--- src/rtl/readout_sequencer.sv ---
// Event sequencer above the merge readout: paces events, times readout windows,
// and reports per-event word counts with overrun flagging.
module readout_sequencer #(
  parameter int PERIOD  = 100,
  parameter int HOLDOFF = 3,
  parameter int DRAIN   = 2
) (
  input  logic       clk,
  input  logic       reset,
  input  logic       enable,
  input  logic       done,
  input  logic       valid,
  output logic       start_evt,
  output logic [2:0] BX,
  output logic [6:0] clk_cnt,
  output logic [2:0] BX_pipe,
  output logic       busy,
  output logic [9:0] evt_words,
  output logic       evt_trunc,
  output logic       evt_vld,
  output logic [7:0] overrun_cnt
);

  localparam logic [6:0] CNT_LAST = 7'(PERIOD - 1);
  localparam logic [6:0] HO_LAST  = 7'(HOLDOFF - 1);
  localparam logic [6:0] DR_LAST  = 7'(DRAIN - 1);

  typedef enum logic [2:0] {S_IDLE, S_SETUP, S_RUN, S_DRAIN, S_REPORT, S_WAIT} state_t;

  state_t     state, state_nxt;
  logic       running, running_nxt;
  logic [6:0] cnt_nxt;
  logic [2:0] bx_nxt;
  logic       start_nxt;
  logic [6:0] tmr, tmr_nxt;
  logic [9:0] wcnt, wcnt_nxt, wsum;
  logic       rpt, trunc, ovr, count_en;

  // Slot counter: next values are computed so start_evt lands with clk_cnt==0.
  always_comb begin
    running_nxt = running;
    cnt_nxt     = clk_cnt;
    bx_nxt      = BX;
    if (!running) begin
      cnt_nxt = '0;
      if (enable) running_nxt = 1'b1;
    end else if (clk_cnt == CNT_LAST) begin
      cnt_nxt     = '0;
      bx_nxt      = BX + 3'd1;
      running_nxt = enable;
    end else begin
      cnt_nxt = clk_cnt + 7'd1;
    end
    start_nxt = running_nxt && (cnt_nxt == '0);
  end

  always_ff @(posedge clk or posedge reset) begin
    if (reset) begin
      running   <= 1'b0;
      clk_cnt   <= '0;
      BX        <= '0;
      BX_pipe   <= '0;
      start_evt <= 1'b0;
    end else begin
      running   <= running_nxt;
      clk_cnt   <= cnt_nxt;
      BX        <= bx_nxt;
      start_evt <= start_nxt;
      if (start_nxt) BX_pipe <= BX;
    end
  end

  assign count_en = (state == S_RUN || state == S_DRAIN) && valid;
  assign wsum     = (count_en && wcnt != 10'h3FF) ? wcnt + 10'd1 : wcnt;

  always_comb begin
    state_nxt = state;
    tmr_nxt   = tmr;
    wcnt_nxt  = wcnt;
    rpt       = 1'b0;
    trunc     = 1'b0;
    ovr       = 1'b0;
    case (state)
      S_IDLE, S_WAIT, S_REPORT: begin
        if (start_evt) begin
          state_nxt = S_SETUP;
          tmr_nxt   = '0;
          wcnt_nxt  = '0;
        end else if (state == S_REPORT) begin
          state_nxt = running ? S_WAIT : S_IDLE;
        end else if (!running) begin
          state_nxt = S_IDLE;
        end
      end
      S_SETUP: begin
        if (tmr == HO_LAST) state_nxt = S_RUN;
        else                tmr_nxt   = tmr + 7'd1;
      end
      S_RUN: begin
        wcnt_nxt = wsum;
        if (done) begin
          state_nxt = S_DRAIN;
          tmr_nxt   = '0;
        end
      end
      S_DRAIN: begin
        wcnt_nxt = wsum;
        if (tmr == DR_LAST) begin
          state_nxt = S_REPORT;
          rpt       = 1'b1;
        end else begin
          tmr_nxt = tmr + 7'd1;
        end
      end
      default: state_nxt = S_IDLE;
    endcase
    // A new event arriving mid-readout truncates the current one.
    if (start_evt && (state == S_SETUP || state == S_RUN || state == S_DRAIN)) begin
      state_nxt = S_SETUP;
      tmr_nxt   = '0;
      wcnt_nxt  = '0;
      rpt       = 1'b1;
      trunc     = 1'b1;
      ovr       = 1'b1;
    end
  end

  always_ff @(posedge clk or posedge reset) begin
    if (reset) begin
      state       <= S_IDLE;
      tmr         <= '0;
      wcnt        <= '0;
      busy        <= 1'b0;
      evt_words   <= '0;
      evt_trunc   <= 1'b0;
      evt_vld     <= 1'b0;
      overrun_cnt <= '0;
    end else begin
      state   <= state_nxt;
      tmr     <= tmr_nxt;
      wcnt    <= wcnt_nxt;
      busy    <= (state_nxt == S_SETUP || state_nxt == S_RUN || state_nxt == S_DRAIN);
      evt_vld <= rpt;
      if (rpt) begin
        evt_words <= wsum;
        evt_trunc <= trunc;
      end
      if (ovr && overrun_cnt != 8'hFF) overrun_cnt <= overrun_cnt + 8'd1;
    end
  end

endmodule

--- config.mk ---
export PLATFORM = ihp-sg13g2
export DESIGN_NAME = readout_sequencer
export DESIGN_NICKNAME = d
export VERILOG_FILES = /design/src/rtl/readout_sequencer.sv
export SDC_FILE = /design/constraint.sdc
export NUM_CORES = 1
export LEC_CHECK = 0
export BUFFER_PORTS_ARGS = -buffer_cell sg13g2_buf_4
export CORE_MARGIN = 24
export CORE_UTILIZATION = 45
export CTS_CLUSTER_SIZE = 4
export DETAILED_ROUTE_END_ITERATION = 8
export GPL_TIMING_DRIVEN = 0
export PLACE_DENSITY_LB_ADDON = 0.12
export SKIP_CTS_REPAIR_TIMING = 1
export SLEW_MARGIN = 10
export SYNTH_ARGS = -nofsm -noshare
export SYNTH_HDL_FRONTEND = slang
export SYNTH_SLANG_ARGS = --single-unit
--- constraint.sdc ---
create_clock -name clk -period 2.2 [get_ports clk]
set_input_delay 0.33 -clock clk [delete_from_list [all_inputs] [get_ports clk]]
set_output_delay 0.33 -clock clk [all_outputs]
set_load 0.005 [all_outputs]
==> results.txt, run 1 <==
----------------------------------------------------
[Setup path]
  Crit path capture type ... flip-flop
  Required time of the critical path ... 2.31 ns
  Number of cells on the worst reg-to-reg path ... 8
  Worst Setup Start Kind ... flip-flop
  Crit path arrival time ... 1.61 ns
  Path type of the worst setup path ... flip-flop to flip-flop
  Critical path peak fanout ... 8

[Detailed routing]
  Routed Metal3 length ... 4070 um
  First-iteration detailed-routing DRC count ... 143
  Routed length per instance ... 23.9 um
  Wirelength, routed ... 8710 um
  Vias after detailed routing ... 2,242
  Drt pass-1 iters ... 4
  Count of unresolved DRC violations after routing ... 0
  Post-route Metal2 wirelength ... 4470 um
  Antenna-violating nets left ... 0
  WL Metal4 ... 173 um
  Average via count per standard cell ... 6.16

[STA]
  Time the final worst path needs with I/O delays and setup ... 1.49 ns
  Worst max-slew margin expressed relative to the limit ... 83.9%
  RSZ-0062 raised after global routing ... false
  Post-layout worst setup margin ... 0.705 ns
  Number of pins with negative max-slew slack in the final report ... 0
  Final TNS setup ... 0 ns
  Final clock period utilization by the worst path ... 67.9%
  Setup violations, final ... 0
  Slew at the pin with the worst max-slew slack ... 0.404 ns
  FMAX ... 0.669 GHz
  Number of endpoints with negative hold slack in the final report ... 0
  Pins over their fanout limit ... 0
  Setup skew after layout ... 0.0102 ns

[Status]
  Run status ... complete, no violations

[Clock network]
  Maximum level of the CTS H-tree ... 3
  Num CTS Buffers ... 9
  Clock tree root driver cell ... sg13g2_buf_4
  Clock transition at the registers of the reported paths ... 0.05 ns
  Number of sinks driven by the clock tree ... 56
  Clock tree from TritonCTS ... built
  Worst-Skew Late Latency ... 0.24 ns
  Max Root-Sink Buffers ... 2

[GRT]
  Global-route total usage across every layer ... 5.21%
  Global route overflow ... 0
  Vias in the first global route ... 2,339
  Global-route wire length before repair ... 14,500 um
  Pin count of the biggest net entering global routing ... 9
  Number of antenna violations at the first check in global routing ... 0

[Layout]
  FILL cells ... 620
  Final std cells w/o fill ... 364
  N_diodes ... 0
  Share of post-route cells with drive strength above 1 ... 16.5%
  Final core occ ... 54.7%
  Combined area of the multi-input logic cells ... 2230 sq um
  Area grow syn2layout ... 15.7%
  Footprint of the flip-flops and latches ... 2740 sq um
  Layout net count ... 371

[Pwr]
  Power density over the cells ... 457 nW/um^2
  Leak Pwr ... 337 nW
  Maximum VDD drop ... 0.00504 V

[Die]
  Die width ... 155 um
  Count of pins on the block boundary ... 40
  Number of well-tap cells placed ... 0
  Floorplan row count ... 27
  Initial Util ... 47.3%
  Area inside the core boundary ... 10,900 sq um
  Floorplan die area ... 24,100 sq um
  DIE HEIGHT ... 155 um

[Placement]
  GP Congestion ... 0.490
  Worst Setup Slack post-DPL ... 0.718 ns
  Port Buffers ... 39
  Post-Place Cells ... 355
  Detail Placement HPWL ... 6700 um

[Synth]
  Post-Syn Nets ... 305
  Avg Cell Area, Syn ... 17.2 sq um
  Combined area of all synthesized cells ... 5170 sq um
  Count of warnings emitted by yosys ... 1
  Portion of the post-synthesis area used by sequential elements ... 53.1%
  Number of register bits inferred by synthesis ... 56
  Syn Inst Count ... 300
  Count of distinct cell types in the synthesized netlist ... 32

[Run]
  Number of maximum-capacitance constraint violations ... 0

[Worst hold path]
  Hold WC Path Type ... primary input to flip-flop
  Instance count along the most critical hold path ... 2

----------------------------------------------------
[registers in the layout, summed over array words and instances (netlist names)]
signal,flops
overrun_cnt,8
tmr,7
clk_cnt,7
start_evt,1
BX,3
BX_pipe,3
evt_vld,1
evt_words,10
wcnt,10
running,1
evt_trunc,1
busy,1
state,3
[synth_stat cells (all sizes together)]
master,n,area (sq um)
a21o,9,114
a21oi,18,174
a221oi,3,43.5
a22oi,5,54.2
and2,11,99.8
and3,2,25.4
and4,1,14.5
buf,8,102
dfrbpq,56,2740
inv,17,94.3
mux2,6,109
nand2,25,185
nand2b,4,36.3
nand3,20,181
nand3b,8,102
nand4,13,142
nor2,32,232
nor2b,8,72.6
nor3,6,61.7
nor4,2,43.5
o21ai,20,181
or2,4,36.3
or3,1,12.7
xnor2,15,218
xor2,6,87.1
[cell families (layout without fill, tap and decap cells)]
family,Yosys count,count (layout),share of synthesized area (%)
mux,6,6,2.11
simple gates,137,137,24.1
xor+xnor,21,21,5.90
compound gates,55,55,11.0
buf+inv,25,89,3.79
flops,56,56,53.1
[final cells by class]
cell class | instances | area share [%]
sequential | 56 | 45.9
buffer | 8 | 1.70
inverter | 17 | 1.58
multi-input combinational | 219 | 37.2
clock buffer | 9 | 2.19
timing repair buffer | 55 | 11.4
[routing by layer]
| layer | GRT usage, % | part of all wire, % | vias to the layer above |
|---|---|---|---|
| Metal1 | - | - | 1213 |
| Metal2 | 12.8 | 51 | 990 |
| Metal3 | 8.51 | 47 | 39 |
| Metal4 | 0.0189 | 2.0 | 0 |
| Metal5 | 0 | 0 | - |
[metrics by stage]
| stage | cell area [sq um] | total power [mW] | hold slack [ns] |
|---|---|---|---|
| after floorplan | 5170 | 2.15 | 0.270 |
| after global placement | 5730 | 2.38 | 0.279 |
| after detailed placement | 5850 | 2.40 | 0.280 |
| after CTS | 5980 | 2.76 | 0.254 |
| after global routing | 5980 | 2.89 | 0.237 |
| final | 5980 | 2.73 | 0.262 |
[where the power goes]
group          internal (mW)  switching, mW
Sequential              1.61         0.0917
Combinational          0.321          0.355
Clock                  0.151          0.203
[final timing paths]
kind                                           from                        to  slack, ns
max reg2reg                      tmr[4]$_DFFE_PP0P_  evt_words[5]$_DFFE_PP0P_       0.71
max in group asynchronous                     reset       wcnt[9]$_DFFE_PP0P_       1.12
max                              tmr[4]$_DFFE_PP0P_  evt_words[5]$_DFFE_PP0P_       0.71
min                                          enable         running$_DFF_PP0_       0.26
min reg2reg                evt_words[2]$_DFFE_PP0P_  evt_words[2]$_DFFE_PP0P_       0.29
min in group asynchronous                     reset        tmr[6]$_DFFE_PP0P_       0.45
[worst max-delay path, cell delays in order (launching register included)]
cell and delay [ns]:
sg13g2_dfrbpq_1 0.24, sg13g2_nor4_2 0.21, sg13g2_nand4_1 0.29, sg13g2_and2_1 0.18
sg13g2_inv_2 0.09, sg13g2_buf_8 0.09, sg13g2_buf_1 0.14, sg13g2_nor2_1 0.06
sg13g2_a21oi_1 0.06
[placed cells by master (no fill, tap or decap), types with 6 or more instances in the layout]
master,synthesis,layout
sg13g2_dfrbpq_1,56,56
sg13g2_buf_4,1,49
sg13g2_nor2_1,32,32
sg13g2_nand2_1,24,24
sg13g2_nand3_1,20,20
sg13g2_o21ai_1,20,20
sg13g2_buf_1,3,19
sg13g2_inv_1,16,16
sg13g2_a21oi_1,16,16
sg13g2_xnor2_1,15,15
sg13g2_nand4_1,13,13
sg13g2_and2_1,11,11
sg13g2_a21o_1,9,9
sg13g2_nand3b_1,8,8
sg13g2_nor2b_1,8,8
sg13g2_mux2_1,6,6
sg13g2_xor2_1,6,6
Power figures use the tool's default switching activity.
==> inputs of run 2 (changes only) <==
- clock period: 2.2 -> 1.52 ns (I/O delays scaled with it)
==> run 2 against run 1 <==
Against the previous run: wire length up 2.2%; utilization up 0.75 points; power up 47%; clock power up 44%; sequential share of layout area down 0.62 points.
==> results.txt, run 2 (synthesis gave the netlist of run 1 again) <==
----------------------------------------------------
[Layout]
  Largest registers in the final layout ... evt_words (10), wcnt (10), overrun_cnt (8)
  Layout net count ... 381
  N_diodes ... 0
  Area grow syn2layout ... 17.3%
  Leading cell types in the layout, fill and taps excluded ... sg13g2_dfrbpq_1, sg13g2_buf_4, sg13g2_nor2_1
  Final core occ ... 55.5%
  Share of post-route cells with drive strength above 1 ... 17.4%
  Final std cells w/o fill ... 374
  Commonest non-fill, non-tap cell in the layout ... sg13g2_dfrbpq_1

[GRT]
  Pin count of the biggest net entering global routing ... 9
  Global-route total usage across every layer ... 5.21%
  Vias in the first global route ... 2,339
  Global-route wire length before repair ... 14,500 um
  Number of antenna violations at the first check in global routing ... 0
  Global route overflow ... 0

[Setup path]
  Cell-by-cell trace of the critical path ... buf_2, buf_1, inv_1, a21oi_1, a21oi_2, mux2_1
  Peak per-stage delay on the critical path ... 0.34 ns
  Worst setup startpoint ... state[1]$_DFF_PP0_
  Source of the worst register-to-register timing path ... state[1]$_DFF_PP0_
  Worst Setup Start Kind ... flip-flop
  Crit-path leading delay family ... compound AO/OA/AOI/OAI gates
  Cell with the largest stage delay on the worst path ... sg13g2_a21oi_1
  Required time of the critical path ... 1.64 ns
  Path length in cells of the critical path ... 6
  Combined buffer and inverter count along the critical path ... 3
  Crit path arrival time ... 1.55 ns
  Crit path capture type ... flip-flop
  Critical path peak fanout ... 8
  Path type of the worst setup path ... flip-flop to flip-flop
  Number of cells on the worst reg-to-reg path ... 6

[Clock network]
  Worst-Skew Late Latency ... 0.23 ns
  Maximum level of the CTS H-tree ... 3
  Clock tree from TritonCTS ... built
  Num CTS Buffers ... 9
  Clock transition at the registers of the reported paths ... 0.06 ns
  Max Root-Sink Buffers ... 2
  Number of sinks driven by the clock tree ... 56
  Clock tree root driver cell ... sg13g2_buf_4

[Placement]
  GP Congestion ... 0.490
  Post-Place Cells ... 355
  Worst Setup Slack post-DPL ... 0.0380 ns
  Detail Placement HPWL ... 6700 um
  Port Buffers ... 39

[STA]
  Worst max-slew margin expressed relative to the limit ... 84.9%
  Slew at the pin with the worst max-slew slack ... 0.378 ns
  RSZ-0062 raised after global routing ... false
  Time the final worst path needs with I/O delays and setup ... 1.42 ns
  Number of pins with negative max-slew slack in the final report ... 0
  Final clock period utilization by the worst path ... 93.7%
  Post-layout worst setup margin ... 0.0962 ns
  Pins over their fanout limit ... 0
  FMAX ... 0.702 GHz
  Setup skew after layout ... 0.00989 ns
  Setup violations, final ... 0
  Number of endpoints with negative hold slack in the final report ... 0
  Final TNS setup ... 0 ns

[Worst hold path]
  Source of the worst hold timing path ... enable
  Instance count along the most critical hold path ... 2
  Hold WC Path Type ... primary input to flip-flop

[Die]
  Floorplan die area ... 24,100 sq um
  Area inside the core boundary ... 10,900 sq um
  Count of pins on the block boundary ... 40
  Floorplan row count ... 27
  DIE HEIGHT ... 155 um
  Die width ... 155 um
  Initial Util ... 47.3%
  Number of well-tap cells placed ... 0

[Detailed routing]
  Drt pass-1 iters ... 4
  First-iteration detailed-routing DRC count ... 178
  Vias after detailed routing ... 2,323
  Routed length per instance ... 23.8 um
  Antenna-violating nets left ... 0
  Wirelength, routed ... 8910 um
  Count of unresolved DRC violations after routing ... 0
  Average via count per standard cell ... 6.21

[Status]
  Run status ... complete, no violations

[Pwr]
  Maximum VDD drop ... 0.00769 V
  Power density over the cells ... 662 nW/um^2
  Leak Pwr ... 334 nW
  Total chip power ... 4.01 mW

[Run]
  Number of maximum-capacitance constraint violations ... 0

----------------------------------------------------
## run 2: metrics by stage
stage	area, sq um	hold WS [ns]
global route	6060	0.135
detailed placement	5850	0.280
finish	6060	0.165
floorplan	5170	0.270
global placement	5730	0.279
CTS	5980	0.152
## run 2: where the power goes
part           switching [mW]  internal, mW
clock network           0.289         0.218
logic                   0.537         0.499
registers               0.133          2.33
total                   0.959          3.05
## run 2: final cells by class
cell class / count / area [sq um]
repair buffers: 65 / 762
flip-flops and latches: 56 / 2740
plain buffers: 8 / 102
inverters: 17 / 94.3
clock buffers: 9 / 131
multi-input cells: 219 / 2230
fillers: 614 / 4860
## run 2: worst reg2reg max path, delay by kind of cell, from the launching register on
family	cells	stage delay, ns
mux	1	0.16
flops	1	0.20
compound gates	2	0.51
buf+inv	3	0.45
## run 2: final timing paths
| check | endpoint | slack (ns) |
|---|---|---|
| setup reg to reg | tmr[0]$_DFFE_PP0P_ | 0.1 |
| max in group asynchronous | evt_trunc$_DFFE_PP0P_ | 0.55 |
| hold / removal | running$_DFF_PP0_ | 0.16 |
| setup / recovery | tmr[0]$_DFFE_PP0P_ | 0.1 |
| hold reg to reg | evt_words[2]$_DFFE_PP0P_ | 0.30 |
| min in group asynchronous | tmr[6]$_DFFE_PP0P_ | 0.36 |
## run 2: metal layers
layer | GRT usage [%] | wire length, um | vias to the layer above
Metal1 | - | - | 1235
Metal2 | 12.8 | 4490 | 1029
Metal3 | 8.51 | 4090 | 59
Metal4 | 0.0189 | 324 | 0
Metal5 | 0 | 0 | -
==> inputs of run 3 (changes only) <==
- CORE_MARGIN: 24 -> 18
==> run 3 against run 2 <==
Against the previous run: wire length rose by 0.51%; first-iteration DRC count increased by 46%; power increased by 0.77%; utilization fell by 1.7 points; largest power group unchanged; clock skew decreased by 0.0033 ns.
==> results.txt, run 3 (synthesis gave the netlist of run 1 again) <==
----------------------------------------------------
[Die]
  Initial Util ... 45.8%
  Die width ... 143 um
  Number of well-tap cells placed ... 0
  Area inside the core boundary ... 11,300 sq um
  Floorplan row count ... 28
  Floorplan die area ... 20,500 sq um
  DIE HEIGHT ... 143 um
  Count of pins on the block boundary ... 40

[Setup path]
  Source of the worst register-to-register timing path ... clk_cnt[3]$_DFF_PP0_
  Minimum setup slack among reg-to-reg paths ... 0.14 ns
  Number of cells on the worst reg-to-reg path ... 7
  Peak per-stage delay on the critical path ... 0.25 ns
  Crit path capture type ... flip-flop
  Required time of the critical path ... 1.64 ns
  Crit path arrival time ... 1.49 ns
  Setup crit end ... BX_pipe[1]$_DFFE_PP0P_
  Worst Setup Start Kind ... flip-flop
  Cell-by-cell trace of the critical path ... buf_8, buf_1, nor4_2, a21oi_1, a221oi_1, buf_2, mux2_1
  Worst setup startpoint ... clk_cnt[3]$_DFF_PP0_
  Path type of the worst setup path ... flip-flop to flip-flop
  Cell with the largest stage delay on the worst path ... sg13g2_nor4_2
  Critical path peak fanout ... 8
  FF-to-FF End ... BX_pipe[1]$_DFFE_PP0P_

[Clock network]
  Worst-Skew Late Latency ... 0.23 ns
  Maximum level of the CTS H-tree ... 3
  Num CTS Buffers ... 9
  Clock tree root driver cell ... sg13g2_buf_4
  Clock tree from TritonCTS ... built
  Max Root-Sink Buffers ... 2
  Clock transition at the registers of the reported paths ... 0.05 ns
  Number of sinks driven by the clock tree ... 56

[GRT]
  Global route overflow ... 0
  Vias in the first global route ... 2,348
  Global-route total usage across every layer ... 6.36%
  Number of antenna violations at the first check in global routing ... 0
  Global-route wire length before repair ... 14,700 um
  Pin count of the biggest net entering global routing ... 9

[STA]
  RSZ-0062 raised after global routing ... false
  Final clock period utilization by the worst path ... 90.6%
  Worst max-slew margin expressed relative to the limit ... 86.8%
  Post-layout worst setup margin ... 0.143 ns
  Number of pins with negative max-slew slack in the final report ... 0
  FMAX ... 0.726 GHz
  Time the final worst path needs with I/O delays and setup ... 1.38 ns
  Number of endpoints with negative hold slack in the final report ... 0
  Slew at the pin with the worst max-slew slack ... 0.332 ns
  Pins over their fanout limit ... 0
  Setup violations, final ... 0
  Setup skew after layout ... 0.00654 ns

[Detailed routing]
  Average via count per standard cell ... 6.11
  Drt pass-1 iters ... 4
  Vias after detailed routing ... 2,287
  Count of unresolved DRC violations after routing ... 0
  First-iteration detailed-routing DRC count ... 259
  Antenna-violating nets left ... 0
  Routed length per instance ... 23.9 um
  Wirelength, routed ... 8950 um

[Layout]
  Layout net count ... 381
  N_diodes ... 0
  Post-route cell area ... 6060 sq um
  Footprint of the flip-flops and latches ... 2740 sq um
  FILL cells ... 642
  Leading cell types in the layout, fill and taps excluded ... sg13g2_dfrbpq_1, sg13g2_buf_4, sg13g2_nor2_1
  Largest registers in the final layout ... evt_words (10), wcnt (10), overrun_cnt (8)
  Share of post-route cells with drive strength above 1 ... 17.9%
  Combined area of the multi-input logic cells ... 2230 sq um
  Final std cells w/o fill ... 374
  Commonest non-fill, non-tap cell in the layout ... sg13g2_dfrbpq_1
  Area grow syn2layout ... 17.4%

[Pwr]
  Power density over the cells ... 666 nW/um^2
  Sequential Power Share ... 61.1%
  Maximum VDD drop ... 0.00568 V
  Internal cell power ... 3.06 mW
  Portion of total power attributed to combinational logic ... 26.1%
  Switching Share ... 24.2%
  Leak Pwr ... 356 nW
  Part of the power in the clock network ... 12.8%
  Net switching component of the power ... 979 uW

[Worst hold path]
  Hold WC Path Type ... primary input to flip-flop
  Source of the worst hold timing path ... enable

[Placement]
  Worst Setup Slack post-DPL ... 0.00613 ns
  Post-Place Cells ... 355
  Area after DPL ... 5850 sq um
  Port Buffers ... 39
  Detail Placement HPWL ... 6800 um
  GP Congestion ... 0.474

[Run]
  Number of maximum-capacitance constraint violations ... 0

[Status]
  Run status ... complete, no violations

----------------------------------------------------
-- run 3: cell types whose count changed in the layout (fill, tap and decap cells not counted) --
cell          delta
sg13g2_buf_2     +2
sg13g2_buf_1     -2
-- run 3: area by class of cell --
class | instances | share of cell area (%)
Multi-Input combinational cell | 219 | 36.7
Buffer | 8 | 1.68
Sequential cell | 56 | 45.2
Clock buffer | 9 | 2.15
Inverter | 17 | 1.56
Timing Repair Buffer | 65 | 12.6
-- run 3: how the worst min path moves through the flow --
stage	endpoint	cells past startpoint
3_5_place_dp	evt_words[2]$_DFFE_PP0P_	2
2_1_floorplan	evt_words[2]$_DFFE_PP0P_	2
4_1_cts	running$_DFF_PP0_	2
6_report	running$_DFF_PP0_	2
5_1_grt	running$_DFF_PP0_	2
3_3_place_gp	evt_words[2]$_DFFE_PP0P_	2
-- run 3: metrics by stage --
step | total power, mW | util, % | setup TNS [ns] | hold WS (ns)
floorplan | 3.11 | - | 0 | 0.270
finish | 4.04 | 53.8 | 0 | 0.159
CTS | 3.99 | 53.0 | -0.0494 | 0.151
detailed placement | 3.48 | 51.9 | 0 | 0.282
global route | 4.26 | 53.8 | 0 | 0.137
global placement | 3.44 | 50.8 | -18.52 | 0.279
-- run 3: critical path: cells and delay by family, from the launching register on --
kind                   cells  cell delay (ns)
multiplexers               1             0.16
AO/OA/AOI/OAI              2             0.29
AND/OR/NAND/NOR            1             0.25
flip-flops                 1             0.20
buffers and inverters      3             0.36
-- run 3: power by group through the flow --
stage / clock (mW) / combinational (mW) / sequential [mW]
finish: 0.518 / 1.05 / 2.47
global route: 0.584 / 1.18 / 2.49
CTS: 0.535 / 0.992 / 2.47
detailed placement: 0 / 0.984 / 2.49
global placement: 0 / 0.943 / 2.50
floorplan: 0 / 0.640 / 2.47
-- run 3: metal layers --
metal   global-route usage, %  routed length (um)
Metal4                      0                  62
Metal3                   9.64                3810
Metal5                      0                   0
Metal2                   16.6                5070
